## src/rtl/branch_predictor_gshare.sv

```systemverilog
// Gshare direction predictor with a tagged BTB, speculative global history and
// two retire ports. One registered lookup per cycle; updates land at the edge.
module branch_predictor_gshare #(
    parameter int PC_W   = 9,
    parameter int IDX_W  = 6,
    parameter int TAG_W  = 3,
    parameter int HIST_W = 4,
    parameter int CNT_W  = 16
) (
    input  logic              clk,
    input  logic              reset,
    input  logic              fetch_valid,
    input  logic [PC_W-1:0]   fetch_pc,
    input  logic              spec_update,
    input  logic              spec_dir,
    output logic              pred_valid,
    output logic              pred_taken,
    output logic [PC_W-1:0]   pred_target,
    output logic [HIST_W-1:0] pred_hist,
    input  logic              upd1_valid,
    input  logic [PC_W-1:0]   upd1_pc,
    input  logic              upd1_taken,
    input  logic [PC_W-1:0]   upd1_target,
    input  logic [HIST_W-1:0] upd1_hist,
    input  logic              upd1_mispredict,
    input  logic              upd2_valid,
    input  logic [PC_W-1:0]   upd2_pc,
    input  logic              upd2_taken,
    input  logic [PC_W-1:0]   upd2_target,
    input  logic [HIST_W-1:0] upd2_hist,
    input  logic              upd2_mispredict,
    output logic [CNT_W-1:0]  mispred_count
);
    localparam int NE = 1 << IDX_W;

    logic [1:0]        pht_q     [NE];
    logic [1:0]        pht_d     [NE];
    logic              btb_v_q   [NE];
    logic              btb_v_d   [NE];
    logic [TAG_W-1:0]  btb_tag_q [NE];
    logic [TAG_W-1:0]  btb_tag_d [NE];
    logic [PC_W-1:0]   btb_tgt_q [NE];
    logic [PC_W-1:0]   btb_tgt_d [NE];

    logic [HIST_W-1:0] ghr_q, ghr_d;
    logic [CNT_W-1:0]  cnt_q, cnt_d;
    logic              pred_valid_q, pred_valid_d;
    logic              pred_taken_q, pred_taken_d;
    logic [PC_W-1:0]   pred_target_q, pred_target_d;
    logic [HIST_W-1:0] pred_hist_q, pred_hist_d;

    logic [IDX_W-1:0]  u1_pidx, u2_pidx, u1_bidx, u2_bidx;
    logic [IDX_W-1:0]  f_pidx, f_bidx;
    logic [TAG_W-1:0]  f_tag;
    logic              u2_en, recover, f_hit, f_taken;

    function automatic logic [1:0] sat2(input logic [1:0] c, input logic up);
        if (up)
            return (c == 2'b11) ? c : c + 2'b01;
        else
            return (c == 2'b00) ? c : c - 2'b01;
    endfunction

    assign u1_bidx = upd1_pc[IDX_W-1:0];
    assign u2_bidx = upd2_pc[IDX_W-1:0];
    assign u1_pidx = u1_bidx ^ IDX_W'(upd1_hist);
    assign u2_pidx = u2_bidx ^ IDX_W'(upd2_hist);
    // A mispredicting older branch makes the younger slot wrong-path.
    assign u2_en   = upd2_valid && !(upd1_valid && upd1_mispredict);

    assign f_bidx  = fetch_pc[IDX_W-1:0];
    assign f_pidx  = f_bidx ^ IDX_W'(ghr_q);
    assign f_tag   = fetch_pc[IDX_W+TAG_W-1:IDX_W];
    assign f_hit   = btb_v_q[f_bidx] && (btb_tag_q[f_bidx] == f_tag);
    assign f_taken = f_hit && pht_q[f_pidx][1];

    // Table updates: port 1 first, port 2 layered on its result.
    always_comb begin
        pht_d     = pht_q;
        btb_v_d   = btb_v_q;
        btb_tag_d = btb_tag_q;
        btb_tgt_d = btb_tgt_q;
        if (upd1_valid) begin
            pht_d[u1_pidx] = sat2(pht_d[u1_pidx], upd1_taken);
            if (upd1_taken) begin
                btb_v_d[u1_bidx]   = 1'b1;
                btb_tag_d[u1_bidx] = upd1_pc[IDX_W+TAG_W-1:IDX_W];
                btb_tgt_d[u1_bidx] = upd1_target;
            end
        end
        if (u2_en) begin
            pht_d[u2_pidx] = sat2(pht_d[u2_pidx], upd2_taken);
            if (upd2_taken) begin
                btb_v_d[u2_bidx]   = 1'b1;
                btb_tag_d[u2_bidx] = upd2_pc[IDX_W+TAG_W-1:IDX_W];
                btb_tgt_d[u2_bidx] = upd2_target;
            end
        end
    end

    always_comb begin
        ghr_d   = ghr_q;
        recover = 1'b0;
        if (upd1_valid && upd1_mispredict) begin
            ghr_d   = {upd1_hist[HIST_W-2:0], upd1_taken};
            recover = 1'b1;
        end else if (u2_en && upd2_mispredict) begin
            ghr_d   = {upd2_hist[HIST_W-2:0], upd2_taken};
            recover = 1'b1;
        end else if (spec_update) begin
            ghr_d   = {ghr_q[HIST_W-2:0], spec_dir};
        end
        cnt_d = (recover && (cnt_q != {CNT_W{1'b1}})) ? cnt_q + CNT_W'(1) : cnt_q;
    end

    always_comb begin
        pred_valid_d  = fetch_valid;
        pred_taken_d  = pred_taken_q;
        pred_target_d = pred_target_q;
        pred_hist_d   = pred_hist_q;
        if (fetch_valid) begin
            pred_taken_d  = f_taken;
            pred_target_d = f_taken ? btb_tgt_q[f_bidx] : fetch_pc + PC_W'(1);
            pred_hist_d   = ghr_q;
        end
    end

    always_ff @(posedge clk or posedge reset) begin
        if (reset) begin
            for (int i = 0; i < NE; i++) begin
                pht_q[i]     <= 2'b01;
                btb_v_q[i]   <= 1'b0;
                btb_tag_q[i] <= '0;
                btb_tgt_q[i] <= '0;
            end
            ghr_q         <= '0;
            cnt_q         <= '0;
            pred_valid_q  <= 1'b0;
            pred_taken_q  <= 1'b0;
            pred_target_q <= '0;
            pred_hist_q   <= '0;
        end else begin
            pht_q         <= pht_d;
            btb_v_q       <= btb_v_d;
            btb_tag_q     <= btb_tag_d;
            btb_tgt_q     <= btb_tgt_d;
            ghr_q         <= ghr_d;
            cnt_q         <= cnt_d;
            pred_valid_q  <= pred_valid_d;
            pred_taken_q  <= pred_taken_d;
            pred_target_q <= pred_target_d;
            pred_hist_q   <= pred_hist_d;
        end
    end

    assign pred_valid    = pred_valid_q;
    assign pred_taken    = pred_taken_q;
    assign pred_target   = pred_target_q;
    assign pred_hist     = pred_hist_q;
    assign mispred_count = cnt_q;
endmodule
```

## config.mk

```make
export PLATFORM = ihp-sg13g2
export DESIGN_NAME = branch_predictor_gshare
export DESIGN_NICKNAME = d
export VERILOG_FILES = /design/src/rtl/branch_predictor_gshare.sv
export SDC_FILE = /design/constraint.sdc
export NUM_CORES = 2
export LEC_CHECK = 0
export ABC_AREA = 1
export BUFFER_PORTS_ARGS = -buffer_cell sg13g2_buf_2
export CAP_MARGIN = 20
export CORE_ASPECT_RATIO = 1.1
export CORE_MARGIN = 22
export CORE_UTILIZATION = 48
export CTS_CLUSTER_DIAMETER = 40
export CTS_CLUSTER_SIZE = 7
export DETAILED_ROUTE_END_ITERATION = 6
export GPL_TIMING_DRIVEN = 0
export PLACE_DENSITY = 0.65
export SLEW_MARGIN = 20
export SYNTH_ARGS = -nofsm -noshare
export SYNTH_HDL_FRONTEND = slang
export SYNTH_SLANG_ARGS = --single-unit
```

## constraint.sdc

```tcl
create_clock -name clk -period 18.75 [get_ports clk]
set_clock_uncertainty 0.15 [all_clocks]
set_input_delay 0 -clock clk [delete_from_list [all_inputs] [get_ports clk]]
set_output_delay 0 -clock clk [all_outputs]
set_load 0.01 [all_outputs]
```

==> impl_metrics.env <==
export IMPL_final_cell_mix="buf_1 (1482), inv_1 (1032), a21oi_1 (1000)"
export IMPL_pwr_share_clk=0.408
export IMPL_drv_fanout=2
export IMPL_start_kind="primary input"
export IMPL_synth_seq_cells=995
export IMPL_clockRootBuffer="buf_16"
export IMPL_rows=132
export IMPL_htree_levels=5
export IMPL_power_switching_mw=1.99
export IMPL_crit_path_cell_trace="buf_1 -> buf_1 -> buf_1 -> buf_2 -> buf_1 -> buf_2 -> buf_1 -> buf_2 -> buf_1 -> buf_2 -> buf_1 -> buf_1 -> buf_1 -> buf_1 -> o21ai_1 -> nand3_1 -> nand3_1 -> a22oi_1 -> a22oi_1 -> nand2_1 -> nand3_1 -> o21ai_1"
export IMPL_layout_commonest_cell="buf_1"
export IMPL_pwr_share_seq=0.438
export IMPL_fin_crit_ns=6.80
export IMPL_tightest_slew_ns=0.892
export IMPL_die_h_um=546
export IMPL_via_count=77500
export IMPL_dpl_instance_area_um2=116000
export IMPL_endpoint_kind="register"
export IMPL_route_detailed_drc=0
export IMPL_wirelength_mm=539
export IMPL_whs_ns=0.132
export IMPL_synthToLayoutAreaGrowth_pct=19.9
export IMPL_fillers=12400
export IMPL_critical_path_class="primary input to register"
export IMPL_status="complete, but fails checks"
export IMPL_hpwlAfterDp_mm=420
export IMPL_cp_data_arrival_time_ns=6.96
export IMPL_fin_util=0.580
export IMPL_pin_count=95
export IMPL_overflow=0
export IMPL_cellPowerDensity_nw_per_um2=62.1
export IMPL_firstDrtPassIters=7
export IMPL_grt_pass1_vias=67200
export IMPL_grt_pass1_wl_mm=698
export IMPL_drt_iter0_drc=13000
export IMPL_clkSinkCount=995
export IMPL_hold_viol_final=0
export IMPL_cts_setup_buffers=0
export IMPL_reg2reg_from="pht_q[45]"
export IMPL_nets=9415
export IMPL_hp_start="upd2_target[7]"
export IMPL_wl_per_cell_um=56.6
export IMPL_yosysSeqAreaShare=0.443
export IMPL_core_um2=228000
export IMPL_via_per_inst=8.14
export IMPL_clk_latency_ns=0.46
export IMPL_fin_setup_tns_ns=0
export IMPL_drv_slew=0
export IMPL_gp_congestion=0.715
export IMPL_nWellTaps=0
export IMPL_cts_resized=0
export IMPL_die_area_um2=273000
export IMPL_p_int_mw=6.20
export IMPL_cts_tree="done"
export IMPL_synthesis_area_um2=110000
export IMPL_setup_viol=0
export IMPL_leakagePower_nw=6840
export IMPL_peakVddDrop_mv=3.90
export IMPL_synth_distinct_cells=34
export IMPL_cp_slowest_cell="buf_1"
export IMPL_hp_class="primary input to register"
export IMPL_grt_max_degree=17
export IMPL_port_buffers=53
export IMPL_startpoint="fetch_pc[0]"
export IMPL_clk_path_buf_depth=4
export IMPL_ant_nets=0
export IMPL_synth_warnings=1
export IMPL_crit_required_ns=18.91
export IMPL_crit_top_cell="buf_1"
export IMPL_synth_avg_cell_area_um2=13.5
export IMPL_power_mw=8.20
export IMPL_final_seq_area_um2=48700
export IMPL_drive_gt1_frac=0.0716
export IMPL_clk_pin_slew_worst_paths_ns=0.02
export IMPL_violations="max-fanout violations"
export IMPL_rsz0062_at_grt="no"
export IMPL_track_usage=0.246
export IMPL_dieWidth_um=500
export IMPL_worstPathMaxFanout=8
export IMPL_antenna_found_initial=2
export IMPL_pwr_share_comb=0.154
export IMPL_synth_cells=8155
export IMPL_max_freq_mhz=147
export IMPL_maxCapViolCount=0
export IMPL_multiInputGateArea_um2=48100
export IMPL_post_route_period_util=0.363
export IMPL_synthesis_nets=8219
export IMPL_start_util=0.484
export IMPL_swShare=0.243
export IMPL_cts_buffers=269
export IMPL_maxSlewHeadroom=0.644
export IMPL_max_stage_delay_ns=0.64
export IMPL_fin_area_um2=132000
-- metrics by stage --
stage / cells / setup slack (ns)
2_1_floorplan: 8155 / 1.73
3_3_place_gp: 8208 / -6.57
3_5_place_dp: 9025 / 12.18
4_1_cts: 9519 / 12.76
5_1_grt: 9520 / 12.53
6_report: 9525 / 11.95
-- routing by layer --
metal	track usage	vias up	routed length [µm]
Metal5	0.0151	-	22800
Metal3	0.352	9197	204000
Metal4	0.146	2126	135000
Metal2	0.497	35400	177000
Metal1	-	30800	-
-- cell families (layout without fill, tap and decap cells) --
logic type | Yosys count | in the layout | share of synthesized area
muxes | 2 | 2 | 0.000330
AOI/OAI and AO/OA | 2314 | 2314 | 0.200
other | 0 | 6 | 0
and+or+nand+nor | 3028 | 3028 | 0.233
DFF | 995 | 995 | 0.443
xor gates and xnor gates | 32 | 32 | 0.00422
buffers and inverters | 1784 | 3148 | 0.120
-- state kept, by name, indices dropped and copies added (netlist names) --
name           flops
ghr_q              4
btb_tag_q        192
btb_v_q           64
pred_valid         1
btb_tgt_q        576
pred_target        9
mispred_count     16
pred_hist          4
pred_taken         1
pht_q            128
-- cells in the mapped netlist --
library cell     n  area share
a21oi_1       1000       0.082
o21ai_1        997       0.082
dfrbpq_1       995        0.44
inv_1          983       0.049
nand3_1        844       0.070
nand2_1        810       0.053
buf_1          665       0.044
nor3_1         599       0.049
nor2_1         449       0.030
a22oi_1        154       0.015
nand2b_1       122       0.010
a21o_1          91       0.011
nand2_2         73      0.0072
a221oi_1        71      0.0094
nand3b_1        61      0.0070
buf_2           56      0.0046
buf_16          34       0.014
nor2b_1         31      0.0026
buf_8           29      0.0062
nor2_2          22      0.0022
xnor2_1         20      0.0026
buf_4           14      0.0018
xor2_1          12      0.0016
and2_1           5     0.00041
nor3_2           5     0.00074
mux2_1           2     0.00033
nand4_1          2     0.00020
nor2b_2          2     0.00023
or2_1            2     0.00016
a21oi_2          1     0.00013
and3_1           1     0.00012
inv_2            1    0.000066
inv_4            1    0.000099
inv_8            1     0.00016
-- power groups by stage --
stage | combinational [mW] | clock (mW) | sequential [mW]
6_report | 1.26 | 3.34 | 3.59
4_1_cts | 1.19 | 3.29 | 3.58
3_3_place_gp | 1.07 | 0 | 3.88
3_5_place_dp | 1.18 | 0 | 3.59
5_1_grt | 1.30 | 3.39 | 3.61
2_1_floorplan | 0.693 | 0 | 3.72
-- worst paths after layout --
check	depth (start not counted)	slack (ns)	endpoint
setup / recovery	22	11.95	pred_target[6]
hold / removal	4	0.13	btb_tgt_q[196]
setup reg to reg	30	13.91	pht_q[101]
hold reg to reg	1	0.14	btb_v_q[37]
max in group asynchronous	8	17.04	btb_tgt_q[140]
min in group asynchronous	4	0.33	pht_q[83]
-- timing repair --
item	CTS	global route
hold endpoints to repair	217	0
setup endpoints to repair	0	0
hold buffers	55	0
-- critical path, delay by kind of cell --
kind                   cells  cell delay [ns]
buffers and inverters     14             5.50
AND/OR/NAND/NOR            4             0.75
AO/OA/AOI/OAI              4             0.68
-- layout make-up --
class                      count  share of cell area
multi-input combinational   5376               0.365
clock buffer                 319               0.104
clock inverter               120             0.00667
antenna                        6            0.000248
sequential                   995               0.369
timing repair buffer         925              0.0554
inverter                     986              0.0408
buffer                       798              0.0588
No activity file was read; power rests on OpenSTA's default activity.
